**src/rtl/exposure_sequencer.sv**
```systemverilog
// Camera exposure sequencer: shutter open/settle, timed exposure, shutter close/settle,
// then a handshake with the CCD readout engine. Timing is counted in ms ticks.
module exposure_sequencer #(
    parameter int unsigned TICK_DIV    = 50000,
    parameter int unsigned SETTLE_MS   = 200,
    parameter int unsigned ACK_TIMEOUT = 255,
    parameter logic [1:0]  MODE_READ   = 2'b01
) (
    input  logic        clk,
    input  logic        rst,
    input  logic        start,
    input  logic        abort,
    input  logic        dark,
    input  logic [23:0] exp_ms,
    input  logic        ccd_busy,
    output logic        shutter_open,
    output logic        ccd_toggle,
    output logic [1:0]  ccd_mode,
    output logic        busy,
    output logic        done,
    output logic        aborted,
    output logic [23:0] elapsed_ms
);

    localparam int unsigned PS_W  = (TICK_DIV    > 1) ? $clog2(TICK_DIV)    : 1;
    localparam int unsigned SET_W = (SETTLE_MS   > 1) ? $clog2(SETTLE_MS)   : 1;
    localparam int unsigned ACK_W = (ACK_TIMEOUT > 1) ? $clog2(ACK_TIMEOUT) : 1;

    localparam logic [PS_W-1:0]  PS_LAST  = PS_W'(TICK_DIV - 1);
    localparam logic [SET_W-1:0] SET_LAST = SET_W'(SETTLE_MS - 1);
    localparam logic [ACK_W-1:0] ACK_LAST = ACK_W'(ACK_TIMEOUT - 1);

    localparam logic [2:0] ST_IDLE         = 3'd0;
    localparam logic [2:0] ST_OPEN_SETTLE  = 3'd1;
    localparam logic [2:0] ST_EXPOSE       = 3'd2;
    localparam logic [2:0] ST_CLOSE_SETTLE = 3'd3;
    localparam logic [2:0] ST_READ_START   = 3'd4;
    localparam logic [2:0] ST_READ_WAIT    = 3'd5;

    logic [2:0]       state_q, state_d;
    logic [PS_W-1:0]  presc_q, presc_d;
    logic [SET_W-1:0] settle_q, settle_d;
    logic [ACK_W-1:0] ack_q, ack_d;
    logic [23:0]      exp_q, exp_d;
    logic             dark_q, dark_d;
    logic             abort_path_q, abort_path_d;
    logic [23:0]      elapsed_q, elapsed_d;
    logic             done_q, done_d;
    logic             aborted_q, aborted_d;

    logic tick;
    logic settle_last;
    logic expose_last;

    assign tick        = (presc_q == PS_LAST);
    assign settle_last = tick && (settle_q == SET_LAST);
    // Compare ms count against the latched exposure so no exp_ms*TICK_DIV product is needed.
    assign expose_last = (exp_q == 24'd0) || (tick && (elapsed_q == exp_q - 24'd1));

    always_comb begin
        state_d      = state_q;
        presc_d      = tick ? '0 : presc_q + PS_W'(1);
        settle_d     = settle_q;
        ack_d        = ack_q;
        exp_d        = exp_q;
        dark_d       = dark_q;
        abort_path_d = abort_path_q;
        elapsed_d    = elapsed_q;
        done_d       = 1'b0;
        aborted_d    = 1'b0;

        case (state_q)
            ST_IDLE: begin
                if (start) begin
                    exp_d        = exp_ms;
                    dark_d       = dark;
                    abort_path_d = 1'b0;
                    state_d      = dark ? ST_EXPOSE : ST_OPEN_SETTLE;
                end
            end
            ST_OPEN_SETTLE: begin
                if (abort) begin
                    abort_path_d = 1'b1;
                    state_d      = ST_CLOSE_SETTLE;
                end else if (settle_last) begin
                    state_d = ST_EXPOSE;
                end else if (tick) begin
                    settle_d = settle_q + SET_W'(1);
                end
            end
            ST_EXPOSE: begin
                if (abort) begin
                    if (dark_q) begin
                        aborted_d = 1'b1;
                        state_d   = ST_IDLE;
                    end else begin
                        abort_path_d = 1'b1;
                        state_d      = ST_CLOSE_SETTLE;
                    end
                end else begin
                    if (tick && exp_q != 24'd0) begin
                        elapsed_d = elapsed_q + 24'd1;
                    end
                    if (expose_last) begin
                        state_d = dark_q ? ST_READ_START : ST_CLOSE_SETTLE;
                    end
                end
            end
            ST_CLOSE_SETTLE: begin
                if (settle_last) begin
                    if (abort_path_q) begin
                        aborted_d    = 1'b1;
                        abort_path_d = 1'b0;
                        state_d      = ST_IDLE;
                    end else begin
                        state_d = ST_READ_START;
                    end
                end else if (tick) begin
                    settle_d = settle_q + SET_W'(1);
                end
            end
            ST_READ_START: begin
                if (ccd_busy) begin
                    state_d = ST_READ_WAIT;
                end else if (ack_q == ACK_LAST) begin
                    aborted_d = 1'b1;
                    state_d   = ST_IDLE;
                end else begin
                    ack_d = ack_q + ACK_W'(1);
                end
            end
            ST_READ_WAIT: begin
                if (!ccd_busy) begin
                    done_d  = 1'b1;
                    state_d = ST_IDLE;
                end
            end
            default: begin
                state_d = ST_IDLE;
            end
        endcase

        // Every state starts its timing from zero; the prescaler is parked while idle.
        if (state_d != state_q || state_q == ST_IDLE) begin
            presc_d  = '0;
            settle_d = '0;
            ack_d    = '0;
        end
        if (state_d == ST_EXPOSE && state_q != ST_EXPOSE) begin
            elapsed_d = '0;
        end
    end

    always_ff @(posedge clk or posedge rst) begin
        if (rst) begin
            state_q      <= ST_IDLE;
            presc_q      <= '0;
            settle_q     <= '0;
            ack_q        <= '0;
            exp_q        <= '0;
            dark_q       <= 1'b0;
            abort_path_q <= 1'b0;
            elapsed_q    <= '0;
            done_q       <= 1'b0;
            aborted_q    <= 1'b0;
        end else begin
            state_q      <= state_d;
            presc_q      <= presc_d;
            settle_q     <= settle_d;
            ack_q        <= ack_d;
            exp_q        <= exp_d;
            dark_q       <= dark_d;
            abort_path_q <= abort_path_d;
            elapsed_q    <= elapsed_d;
            done_q       <= done_d;
            aborted_q    <= aborted_d;
        end
    end

    // Outputs decode directly from the state register so reset closes the shutter at once.
    assign shutter_open = (state_q == ST_OPEN_SETTLE) || (state_q == ST_EXPOSE && !dark_q);
    assign ccd_toggle   = (state_q == ST_READ_START);
    assign ccd_mode     = (state_q == ST_READ_START || state_q == ST_READ_WAIT) ? MODE_READ : 2'b00;
    assign busy         = (state_q != ST_IDLE);
    assign done         = done_q;
    assign aborted      = aborted_q;
    assign elapsed_ms   = elapsed_q;

endmodule

```
**config.mk**
```make
export PLATFORM = asap7
export DESIGN_NAME = exposure_sequencer
export DESIGN_NICKNAME = d
export VERILOG_FILES = /design/src/rtl/exposure_sequencer.sv
export SDC_FILE = /design/constraint.sdc
export NUM_CORES = 1
export LEC_CHECK = 0
export BUFFER_PORTS_ARGS = -buffer_cell BUFx2_ASAP7_75t_R
export CAP_MARGIN = 20
export CORE_UTILIZATION = 60
export CORNER = TC
export CTS_CLUSTER_SIZE = 12
export DETAILED_ROUTE_END_ITERATION = 7
export MAX_ROUTING_LAYER = M5
export PLACE_DENSITY = 0.83
export SLEW_MARGIN = 0
export SYNTH_ARGS = -nofsm -noshare
export SYNTH_HDL_FRONTEND = slang
export SYNTH_SLANG_ARGS = --single-unit
```
**constraint.sdc**
```tcl
# times in ps, capacitances in fF
create_clock -name clk -period 1360 [get_ports clk]
set_input_delay 136 -clock clk [delete_from_list [all_inputs] [get_ports clk]]
set_output_delay 136 -clock clk [all_outputs]
set_load 1 [all_outputs]
```
After elaboration in Yosys (flattened, before gate mapping) --
Cells that the tools add are included.
Storage, ports and cells: flip-flop bits (word level) 87, input bits 30, output and inout port bits 31, word-level logic and storage cells 105
Cells by class: add/sub/neg operators 5, equality and inequality tests 21, multiplexer cells 45, reduce and logical (&&, ||, !) cells 24
Operators by type and width (number):
- $mux 24 | 4
- $mux 8 | 8
- $mux 3 | 11
- $mux 16 | 2
- $add 24x1->24 const B | 1
- $eq 24x24->1 | 1
- $logic_not 24->1 | 1
- $reduce_bool 24->1 | 1
- $sub 24x1->24 const B | 1
- $pmux 3 s6 | 1
- $add 16x1->16 const B | 1
- $add 8x1->8 const B | 2
- $eq 16x16->1 const B | 1
- $eq 8x8->1 const B | 2
- $pmux 8 s2 | 1
- $mux 1 | 14
- $ne 2x2->1 const B | 5
- $eq 3x2->1 const B | 3
- $eq 3x3->1 const B | 2
- $ne 2x1->1 const B | 3
- $reduce_and 3->1 | 2
- $reduce_and 6->1 | 1
- $reduce_bool 2->1 | 3
- $reduce_bool 3->1 | 2
- 13 further kinds | 22

Longest topological paths before layout --
Gate-level depths: netlist (run 1).
depth after elaboration 11, depth in mapped cells 12

Least setup slack after synthesis (run 1) --
OpenSTA, ideal clock, no wires.
kind flip-flop to flip-flop, from register presc_q[0], to register elapsed_q[23] (netlist: elapsed_ms[23]), setup time 18.5 ps, data arrival time 479.7 ps, required time 1341.5 ps, slack 861.8 ps, stages on the path, launching flop included 11, buffers on the path 1, period minus slack after synthesis 498.2 ps, path through DFFASRHQNx1 > OR4x1 > OR4x1 > OR5x1 > OR5x1 > BUFx6f > OR4x1 > OR5x1 > OR4x1 > XNOR2x1 > AND2x4
On the way: word-level cells in the longest chain between the ends 10, elaborated cells on any way between the ends 18, those cells by class eq/ne: 3; mux: 7; reduce/logical: 8
Ends and longest elaborated chain:
- start, declared | line 41 | logic [PS_W-1:0] presc_q, presc_d;
- start signal, assigned | line 168 | presc_q <= presc_d;
- $eq 16x16->1 * | line 55 | assign tick = (presc_q == PS_LAST);
- $logic_and 1x1->1 | line 58 | assign expose_last = (exp_q == 24'd0) || (tick && (elapsed_q == exp_q - 24'd1));
- $logic_or 1x1->1 | line 58
- $mux 3 | line 104 | if (expose_last) begin
- $mux 3 | line 92 | if (abort) begin
- $pmux 3 s6 | line 72 | case (state_q)
- $eq 3x2->1 | line 149 | if (state_d == ST_EXPOSE && state_q != ST_EXPOSE) begin
- $logic_and 1x1->1 | line 149
- $ne 2x1->1 (no source line) / $reduce_bool 2->1 (equally long branches)
- $reduce_and 3->1 (no source line)
- end signal, assigned | line 174 | elapsed_q <= elapsed_d;
- end, declared | line 47 | logic [23:0] elapsed_q, elapsed_d;
Every way passes the cells marked *; elsewhere a longest branch is shown, timed or not. A chain may end at the register's enable or synchronous reset.

Final worst setup path (run 1) --
from register exp_q[1], to register ack_q[4]
On the way: word-level cells in the longest chain between the ends 11, elaborated cells on any way between the ends 15, those cells by class add/sub: 1; eq/ne: 4; mux: 4; reduce/logical: 6
Ends and longest elaborated chain:
- start, declared | line 44 | logic [23:0] exp_q, exp_d;
- start signal, assigned | line 171 | exp_q <= exp_d;
- $sub 24x1->24 | line 58
- $eq 24x24->1 | line 58
- $logic_and 1x1->1 | line 58
- $logic_or 1x1->1 * | line 58
- $mux 3 * | line 104
- $mux 3 * | line 92
- $pmux 3 s6 * | line 72
- $ne 3x3->1 * | line 144 | if (state_d != state_q || state_q == ST_IDLE) begin
- $logic_or 1x1->1 * | line 144
- $ne 2x1->1 (no source line) / $reduce_bool 2->1 (equally long branches)
- $reduce_and 3->1 (no source line)
- end signal, assigned | line 170 | ack_q <= ack_d;
- end, declared | line 43 | logic [ACK_W-1:0] ack_q, ack_d;
Marks and branches as above.

==> results of run 1 <==
==> cells by family after synthesis <==
logic type / Yosys count
buffers and inverters: 77
other: 2
AOI/OAI and AO/OA: 95
xor gates and xnor gates: 58
DFF: 87
and+or+nand+nor: 254
==> synthesized netlist by cell type (4+ instances only) <==
cell type and number:
AND2x2 32, AND3x1 48, NOR2x1 8, OR2x2 15, NAND3x1 4, AO21x1 19, OAI21x1 21, NAND2x1 44
INVx1 52, XNOR2x2 40, DFFASRHQNx1 87, OA21x2 34, BUFx2 23, OR4x1 19, OA211x2 5, XOR2x2 16
AOI21x1 8, AND5x1 7, AND4x1 28, OR3x1 33, OR5x1 13
==> area by class of cell <==
type | count | area [µm²] | share of cell area
multi-input cells | 407 | 43.96 | 0.4793
flip-flops and latches | 87 | 32.98 | 0.3596
repair buffers | 61 | 4.476 | 0.04881
tie cells | 88 | 3.849 | 0.04197
well taps | 84 | 2.449 | 0.02671
inverters | 52 | 2.289 | 0.02496
clock buffers | 12 | 1.371 | 0.01494
clock inverters | 4 | 0.3353 | 0.003657
==> metal layers <==
layer | vias to the layer above | wire (µm) | share of wire
M7 | - | 0 | 0
M6 | 0 | 0 | 0
M5 | 0 | 64 | 0.041
M4 | 69 | 136 | 0.086
M3 | 400 | 843 | 0.54
M2 | 3161 | 531 | 0.34
M1 | 2168 | - | -
==> through the flow <==
step | instances | setup WS [ps] | hold WS [ps] | utilization
2_1_floorplan | 659 | 861.8 | 66.27 | -
3_3_place_gp | 779 | 765.8 | 69.93 | 0.6868
3_5_place_dp | 779 | 757.9 | 73.10 | 0.6868
4_1_cts | 795 | 750.1 | 72.19 | 0.6998
5_1_grt | 795 | 732.7 | 73.59 | 0.6998
6_report | 795 | 746.1 | 72.81 | 0.6998
==> power groups by stage <==
| stage | clock (µW) | sequential [µW] | combinational (µW) |
|---|---|---|---|
| after floorplan | 0 | 115 | 152 |
| after global placement | 0 | 128 | 157 |
| after detailed placement | 0 | 129 | 159 |
| after CTS | 45.7 | 127 | 160 |
| after global routing | 48.3 | 130 | 167 |
| final | 45.4 | 128 | 161 |
==> state kept, by name, summed over array words and instances (netlist names), 3 cells and up <==
signal,flops
elapsed_ms,24
exp_q,24
presc_q,16
ack_q,8
settle_q,8
state_q,3
==> worst max-delay path, delay by kind of cell (launching register included) <==
family / cells / cell delay (ps)
flops: 1 / 77
simple gates: 6 / 372
compound gates: 2 / 112
xor+xnor: 1 / 39
==> worst max-delay path by stage <==
stage	to	slack, ps
after floorplan	elapsed_ms[23]	862
after global placement	ack_q[4]	766
after detailed placement	ack_q[4]	758
after CTS	ack_q[4]	750
after global routing	ack_q[4]	733
final	ack_q[4]	746
==> flow_metrics.env, run 1 <==
export IMPL_outcome="finished, final reports clean"
export IMPL_min_to="dark_q"
export IMPL_async_flop_share=1.000
export IMPL_use_m4=0.01990
export IMPL_min_from="dark_q"
export IMPL_synth_xor_xnor_area_share=0.1149
export IMPL_yosysUniqueCellTypes=34
export IMPL_worstPathRequired_ps=1418
export IMPL_cpPeakStageDelay_ps=90
export IMPL_min_path_cells=1
export IMPL_dieWidth_um=13.63
export IMPL_grt_max_degree=58
export IMPL_core_area_um2=131.0
export IMPL_p_per_area_mw_per_mm2=3640
export IMPL_io_buffers=59
export IMPL_synthFlopType="DFFASRHQNx1"
export IMPL_end_kind="flip-flop"
export IMPL_max_freq_mhz=1629
export IMPL_clkSinkCount=87
export IMPL_placed_area_um2=90.00
export IMPL_grt_pass1_vias=5416
export IMPL_wire_per_inst_um=1.980
export IMPL_drtIter0Drc=162
export IMPL_skew_ps=4.771
export IMPL_cts_root_buf="BUFx4"
export IMPL_h_tree_depth=3
export IMPL_grt_overflow=0
export IMPL_vias_per_cell=7.293
export IMPL_hold_violations=0
export IMPL_drc=0
export IMPL_cts_setup_buffers=0
export IMPL_setup_tns_ps=0
export IMPL_tritoncts="built"
export IMPL_synth_comb_area_leader="simple AND/OR/NAND/NOR gates"
export IMPL_drt_pass1_iter_count=4
export IMPL_die_h_um=13.63
export IMPL_cp_cell_sequence="AND4x1 -> AND5x1 -> AND4x1 -> XNOR2x2 -> OR4x1 -> OR5x1 -> AO21x1 -> AND5x1 -> OA211x2"
export IMPL_grt_pass1_wl_um=2542
export IMPL_r2r_cells=9
export IMPL_drive_gt1_frac=0.3179
export IMPL_most_common_layout_cells="DFFASRHQNx1, TIEHIx1, BUFx2"
export IMPL_fin_area_um2=91.71
export IMPL_synthAdderAreaFrac=0
export IMPL_rsz0062_at_grt="no"
export IMPL_seq_power_share=0.383
export IMPL_slew_headroom=0.3453
export IMPL_syn_inst=573
export IMPL_slew_violations=0
export IMPL_slowest_stage="AND5x1"
export IMPL_regToRegSetupSlack_ps=746
export IMPL_synth_compound_area_frac=0.1311
export IMPL_worstSetupStartpointType="flip-flop"
export IMPL_cts_resized_gates=0
export IMPL_clk_latency_ps=65
export IMPL_maxCapViolations=0
export IMPL_netlist_area_um2=81.21
export IMPL_path_class="flip-flop to flip-flop"
export IMPL_cp_max_fo=32
export IMPL_post_route_min_period_ps=613.9
export IMPL_grt_busiest_layer="M3"
export IMPL_ant_nets=0
export IMPL_fillers=719
export IMPL_place_congestion=0.7135
export IMPL_p_sw_frac=0.4077
export IMPL_final_nets=736
export IMPL_setup_viol=0
export IMPL_vias=5798
export IMPL_yosys_warnings=1
export IMPL_arrival_ps=672
export IMPL_synthSimpleGateAreaFrac=0.2953
export IMPL_seq_area_frac_synth=0.4061
export IMPL_initial_core_util=0.6197
export IMPL_grt_util_m2=0.2274
export IMPL_internal_power_uw=197.6
export IMPL_tightest_slew_ps=209.5
export IMPL_min_path_type="flip-flop to flip-flop"
export IMPL_totalWireLength_um=1574
export IMPL_synth_largest_area_cell="DFFASRHQNx1"
export IMPL_clkPwrFrac=0.136
export IMPL_io_pins=61
export IMPL_yosys_top_cells_area="DFFASRHQNx1, XNOR2x2, AND3x1"
export IMPL_cts_buffers=9
export IMPL_num_rows=42
export IMPL_r2r_end="ack_q[4]"
export IMPL_grt_util_m3=0.2365
export IMPL_leakage_uw=0.06619
export IMPL_total_power_uw=333.8
export IMPL_crit_start="exp_q[1]"
export IMPL_syn_to_final_growth_pct=12.93
export IMPL_grtUsageTotal=0.1398
export IMPL_die_area_um2=185.9
export IMPL_dp_hpwl_um=1198
export IMPL_synth_area_per_cell_um2=0.1417
export IMPL_synth_top_area_frac=0.4061
export IMPL_cts_clk_slew_worst_paths_ps=27
export IMPL_ys_seq_elements=87
export IMPL_antennaDiodeCount=0
export IMPL_clk_path_buf_depth=2
export IMPL_ir_worst_vdd_mv=1.386
export IMPL_p_comb_frac=0.481
export IMPL_reg2reg_from="exp_q[1]"
export IMPL_ctsHoldBuffers=0
export IMPL_power_net_switching_uw=136.1
export IMPL_min_period_over_period=0.4514
(Power assumes the default switching activity.)
==> inputs of run 2 (changes only) <==
==> constraint.sdc (replaced) <==
# times in ps, capacitances in fF
create_clock -name clk -period 625 [get_ports clk]
set_input_delay 62.5 -clock clk [delete_from_list [all_inputs] [get_ports clk]]
set_output_delay 62.5 -clock clk [all_outputs]
set_load 1 [all_outputs]
==> flow_metrics.env, run 2 (same netlist as run 1, synthesis figures left out) <==
export IMPL_initial_core_util=0.6197
export IMPL_grt_max_degree=57
export IMPL_cts_setup_buffers=0
export IMPL_cts_clk_slew_worst_paths_ps=27
export IMPL_dieWidth_um=13.63
export IMPL_drive_gt1_frac=0.3207
export IMPL_grtUsageTotal=0.1438
export IMPL_place_congestion=0.6748
export IMPL_rsz0062_at_grt="no"
export IMPL_ant_nets=0
export IMPL_drtIter0Drc=175
export IMPL_clk_latency_ps=66
export IMPL_grt_pass1_vias=5482
export IMPL_setup_tns_ps=0
export IMPL_hold_violations=0
export IMPL_crit_buf_inv=1
export IMPL_setup_viol=0
export IMPL_worstPathRequired_ps=686
export IMPL_utilization=0.7030
export IMPL_grt_overflow=0
export IMPL_num_rows=42
export IMPL_leakage_uw=0.06703
export IMPL_p_per_area_mw_per_mm2=7992
export IMPL_most_common_layout_cells="DFFASRHQNx1, TIEHIx1, BUFx2"
export IMPL_wire_per_inst_um=2.004
export IMPL_slew_headroom=0.2018
export IMPL_vias=5892
export IMPL_maxCapViolations=0
export IMPL_cts_buffers=9
export IMPL_drt_pass1_iter_count=4
export IMPL_ir_worst_vdd_mv=3.325
export IMPL_slew_violations=0
export IMPL_dp_hpwl_um=1222
export IMPL_worstSetupStartpointType="flip-flop"
export IMPL_min_path_cells=2
export IMPL_arrival_ps=622
export IMPL_p_comb_frac=0.477
export IMPL_max_freq_mhz=1785
export IMPL_tightest_slew_ps=255.4
export IMPL_totalWireLength_um=1599
export IMPL_r2r_cells=10
export IMPL_fillers=664
export IMPL_syn_to_final_growth_pct=13.45
export IMPL_clkPwrFrac=0.144
export IMPL_end_kind="flip-flop"
export IMPL_h_tree_depth=3
export IMPL_min_period_over_period=0.8965
export IMPL_cp_max_fo=24
export IMPL_drc=0
export IMPL_cts_root_buf="BUFx4"
export IMPL_power_net_switching_uw=296.3
export IMPL_tritoncts="built"
export IMPL_core_area_um2=131.0
export IMPL_path_class="flip-flop to flip-flop"
export IMPL_crit_cells=10
export IMPL_post_route_min_period_ps=560.3
export IMPL_vias_per_cell=7.383
export IMPL_cpPeakStageDelay_ps=81
export IMPL_p_sw_frac=0.4024
export IMPL_cts_resized_gates=0
export IMPL_min_path_type="input pin to flip-flop"
export IMPL_internal_power_uw=440.0
export IMPL_final_nets=739
export IMPL_outcome="finished, final reports clean"
export IMPL_clkSinkCount=87
export IMPL_io_pins=61
export IMPL_skew_ps=4.995
export IMPL_io_buffers=59
export IMPL_grt_pass1_wl_um=2592
export IMPL_cp_cell_sequence="OR4x1 -> OR4x1 -> OR5x1 -> OR5x1 -> OR4x1 -> OR5x1 -> AO21x1 -> AND5x1 -> BUFx3 -> AND2x2"
export IMPL_path_delay_family="simple AND/OR/NAND/NOR gates"
export IMPL_slowest_stage="DFFASRHQNx1"
export IMPL_ctsHoldBuffers=0
export IMPL_antennaDiodeCount=0
export IMPL_die_h_um=13.63
export IMPL_die_area_um2=185.9
export IMPL_seq_power_share=0.379
export IMPL_clk_path_buf_depth=2
==> run 2: changes by cell type in the layout (fill, tap and decap cells not counted) <==
cell,delta
BUFx10,+2
BUFx3,+3
BUFx8,-1
INVx3,-1
==> run 2: path summary, 6_finish.rpt <==
path	start	to	slack [ps]
setup / recovery	presc_q[0]	settle_q[3]	65
hold / removal	exp_ms[1]	exp_q[1]	15
setup reg to reg	presc_q[0]	settle_q[3]	65
hold reg to reg	presc_q[3]	presc_q[3]	69
max in group asynchronous	rst	presc_q[4]	437
min in group asynchronous	rst	exp_q[1]	46
==> run 2: layout make-up <==
type / instances / area (µm²) / area share
Clock buffer: 13 / 1.604 / 0.01741
Clock inverter: 3 / 0.2624 / 0.002849
Inverter: 52 / 2.289 / 0.02485
Multi-Input combinational cell: 407 / 43.96 / 0.4771
Sequential cell: 87 / 32.98 / 0.3580
Tap cell: 84 / 2.449 / 0.02659
Tie cell: 88 / 3.849 / 0.04178
Timing Repair Buffer: 64 / 4.739 / 0.05143
==> run 2: power groups by stage <==
stage / sequential, µW / combinational [µW] / clock [µW]
finish: 279 / 351 / 106
global route: 283 / 365 / 112
CTS: 277 / 350 / 107
detailed placement: 281 / 349 / 0
global placement: 279 / 343 / 0
floorplan: 250 / 330 / 0
==> run 2: routing by layer <==
layer,track usage,routed length [µm],vias up,share of wire
M5,0.04502,75,0,0.047
M2,0.2338,549,3267,0.34
M1,-,-,2176,-
M4,0.02034,114,74,0.071
M7,-,0,-,0
M3,0.2383,860,375,0.54
M6,-,0,0,0
==> run 2: stage by stage <==
step	hold WS (ps)	power (µW)	setup slack (ps)	instances	area (µm²)
floorplan	66.27	580.2	126.8	659	84.97
global placement	69.94	622.3	82.96	782	90.26
detailed placement	70.55	629.5	72.59	782	90.26
CTS	13.51	734.0	68.79	798	92.13
global route	8.146	760.5	49.68	798	92.13
finish	14.94	736.4	64.72	798	92.13
==> inputs of run 3 (changes only) <==
--- a/config.mk
+++ b/config.mk
@@ -7,12 +7,12 @@
 export LEC_CHECK = 0
 export BUFFER_PORTS_ARGS = -buffer_cell BUFx2_ASAP7_75t_R
 export CAP_MARGIN = 20
-export CORE_UTILIZATION = 60
+export CORE_UTILIZATION = 25
 export CORNER = TC
 export CTS_CLUSTER_SIZE = 12
 export DETAILED_ROUTE_END_ITERATION = 7
 export MAX_ROUTING_LAYER = M5
-export PLACE_DENSITY = 0.83
+export PLACE_DENSITY = 0.43
 export SLEW_MARGIN = 0
 export SYNTH_ARGS = -nofsm -noshare
 export SYNTH_HDL_FRONTEND = slang
==> flow_metrics.env, run 3 (same netlist as run 1, synthesis figures left out) <==
export IMPL_clk_latency_ps=69
export IMPL_grt_overflow=0
export IMPL_cts_setup_buffers=0
export IMPL_worstPathRequired_ps=687
export IMPL_slew_violations=0
export IMPL_reg2reg_from="presc_q[0]"
export IMPL_core_area_um2=320.4
export IMPL_final_nets=740
export IMPL_wl_m4_um=93
export IMPL_drive_gt1_frac=0.3217
export IMPL_setup_viol=0
export IMPL_dieWidth_um=20.02
export IMPL_tightest_slew_ps=252.1
export IMPL_wl_m2_um=756
export IMPL_die_area_um2=400.9
export IMPL_cts_clk_slew_worst_paths_ps=30
export IMPL_total_power_uw=737.2
export IMPL_drtIter0Drc=104
export IMPL_num_rows=66
export IMPL_initial_core_util=0.2534
export IMPL_crit_start="presc_q[0]"
export IMPL_vias=5711
export IMPL_end_kind="flip-flop"
export IMPL_cts_buffers=9
export IMPL_grt_util_m3=0.1225
export IMPL_skew_ps=6.329
export IMPL_path_class="flip-flop to flip-flop"
export IMPL_drt_pass1_iter_count=4
export IMPL_cp_max_fo=32
export IMPL_ant_nets=0
export IMPL_ctsHoldBuffers=0
export IMPL_grt_busiest_layer="M2"
export IMPL_die_h_um=20.02
export IMPL_m3_length_um=980
export IMPL_arrival_ps=631
export IMPL_grtUsageTotal=0.07435
export IMPL_h_tree_depth=3
export IMPL_clk_path_buf_depth=2
export IMPL_totalWireLength_um=1881
export IMPL_cts_root_buf="BUFx4"
export IMPL_vias_per_cell=6.743
export IMPL_maxCapViolations=0
export IMPL_fillers=1507
export IMPL_min_from="exp_ms[10]"
export IMPL_wire_per_inst_um=2.221
export IMPL_clkSinkCount=87
export IMPL_drc=0
export IMPL_rsz0062_at_grt="no"
export IMPL_multi_input_area_um2=43.96
export IMPL_post_route_min_period_ps=568.8
export IMPL_slew_headroom=0.2123
export IMPL_worstSetupStartpointType="flip-flop"
export IMPL_min_period_over_period=0.9102
export IMPL_setup_tns_ps=0
export IMPL_grt_pass1_wl_um=2918
export IMPL_io_pins=61
export IMPL_outcome="finished, final reports clean"
export IMPL_leakage_uw=0.06690
export IMPL_max_freq_mhz=1758
export IMPL_use_m4=0.01506
export IMPL_hold_violations=0
export IMPL_grt_pass1_vias=5460
export IMPL_tritoncts="built"
export IMPL_grt_util_m2=0.1244
export IMPL_grt_max_degree=55
export IMPL_ir_worst_vdd_mv=1.346
export IMPL_antennaDiodeCount=0
export IMPL_most_common_layout_cells="DFFASRHQNx1, TIEHIx1, BUFx2"
export IMPL_place_congestion=0.5951
export IMPL_seq_area_um2=32.98
export IMPL_p_per_area_mw_per_mm2=7851
export IMPL_cts_resized_gates=0
export IMPL_min_path_type="input pin to flip-flop"
export IMPL_dp_hpwl_um=1451
export IMPL_io_buffers=59
export IMPL_syn_to_final_growth_pct=15.62
==> run 3: cell types whose count changed in the layout (fill, tap and decap cells not counted), sizes merged <==
cell	change
CKINVDC	+2
INV	+1
BUF	-2
==> run 3: cell type report <==
| class | count | area share |
|---|---|---|
| multi-input combinational | 407 | 0.4682 |
| sequential | 87 | 0.3512 |
| timing repair buffer | 65 | 0.05140 |
| tap | 132 | 0.04099 |
| tie | 88 | 0.04099 |
| inverter | 52 | 0.02438 |
| clock buffer | 10 | 0.01196 |
| clock inverter | 6 | 0.01087 |
==> run 3: power by group <==
| part | switching, µW | total, µW | internal [µW] | leakage, µW |
|---|---|---|---|---|
| Clock | 65.2 | 104 | 38.7 | 0.00213 |
| Combinational | 159 | 357 | 197 | 0.0509 |
| Sequential | 83.0 | 277 | 194 | 0.0139 |
==> run 3: metrics by stage <==
stage                     hold slack, ps  cells  instance area (µm²)  utilization  setup WS [ps]
after floorplan                    66.27    659                84.97            -          126.8
after global placement             69.85    831                91.75       0.2863          75.87
after detailed placement           73.45    831                91.75       0.2863          67.62
after CTS                          10.54    847                93.90       0.2930          60.89
after global routing               6.515    847                93.90       0.2930          38.70
final                              12.50    847                93.90       0.2930          56.15
==> run 3: final timing paths <==
| path | end | slack, ps | cells past startpoint |
|---|---|---|---|
| worst max-delay path | ack_q[4] | 56 | 10 |
| worst min-delay path | exp_q[10] | 12 | 2 |
| worst max register to register | ack_q[4] | 56 | 10 |
| worst min register to register | presc_q[3] | 72 | 2 |
| max in group asynchronous | presc_q[6] | 430 | 3 |
| min in group asynchronous | exp_q[2] | 47 | 2 |
==> run 3: layer usage <==
layer	part of all wire	vias to the layer above
M1	-	2177
M2	0.40	3260
M3	0.52	231
M4	0.049	43
M5	0.027	0
M6	0	0
M7	0	-
==> run 3: critical path, cell delays in order, from the launching register on <==
cell	delay, ps
DFFASRHQNx1	82
OR4x1	61
OR4x1	43
OR5x1	78
OR5x1	52
OR4x1	37
OR5x1	50
AO21x1	27
AND5x1	24
BUFx3	37
OA211x2	58
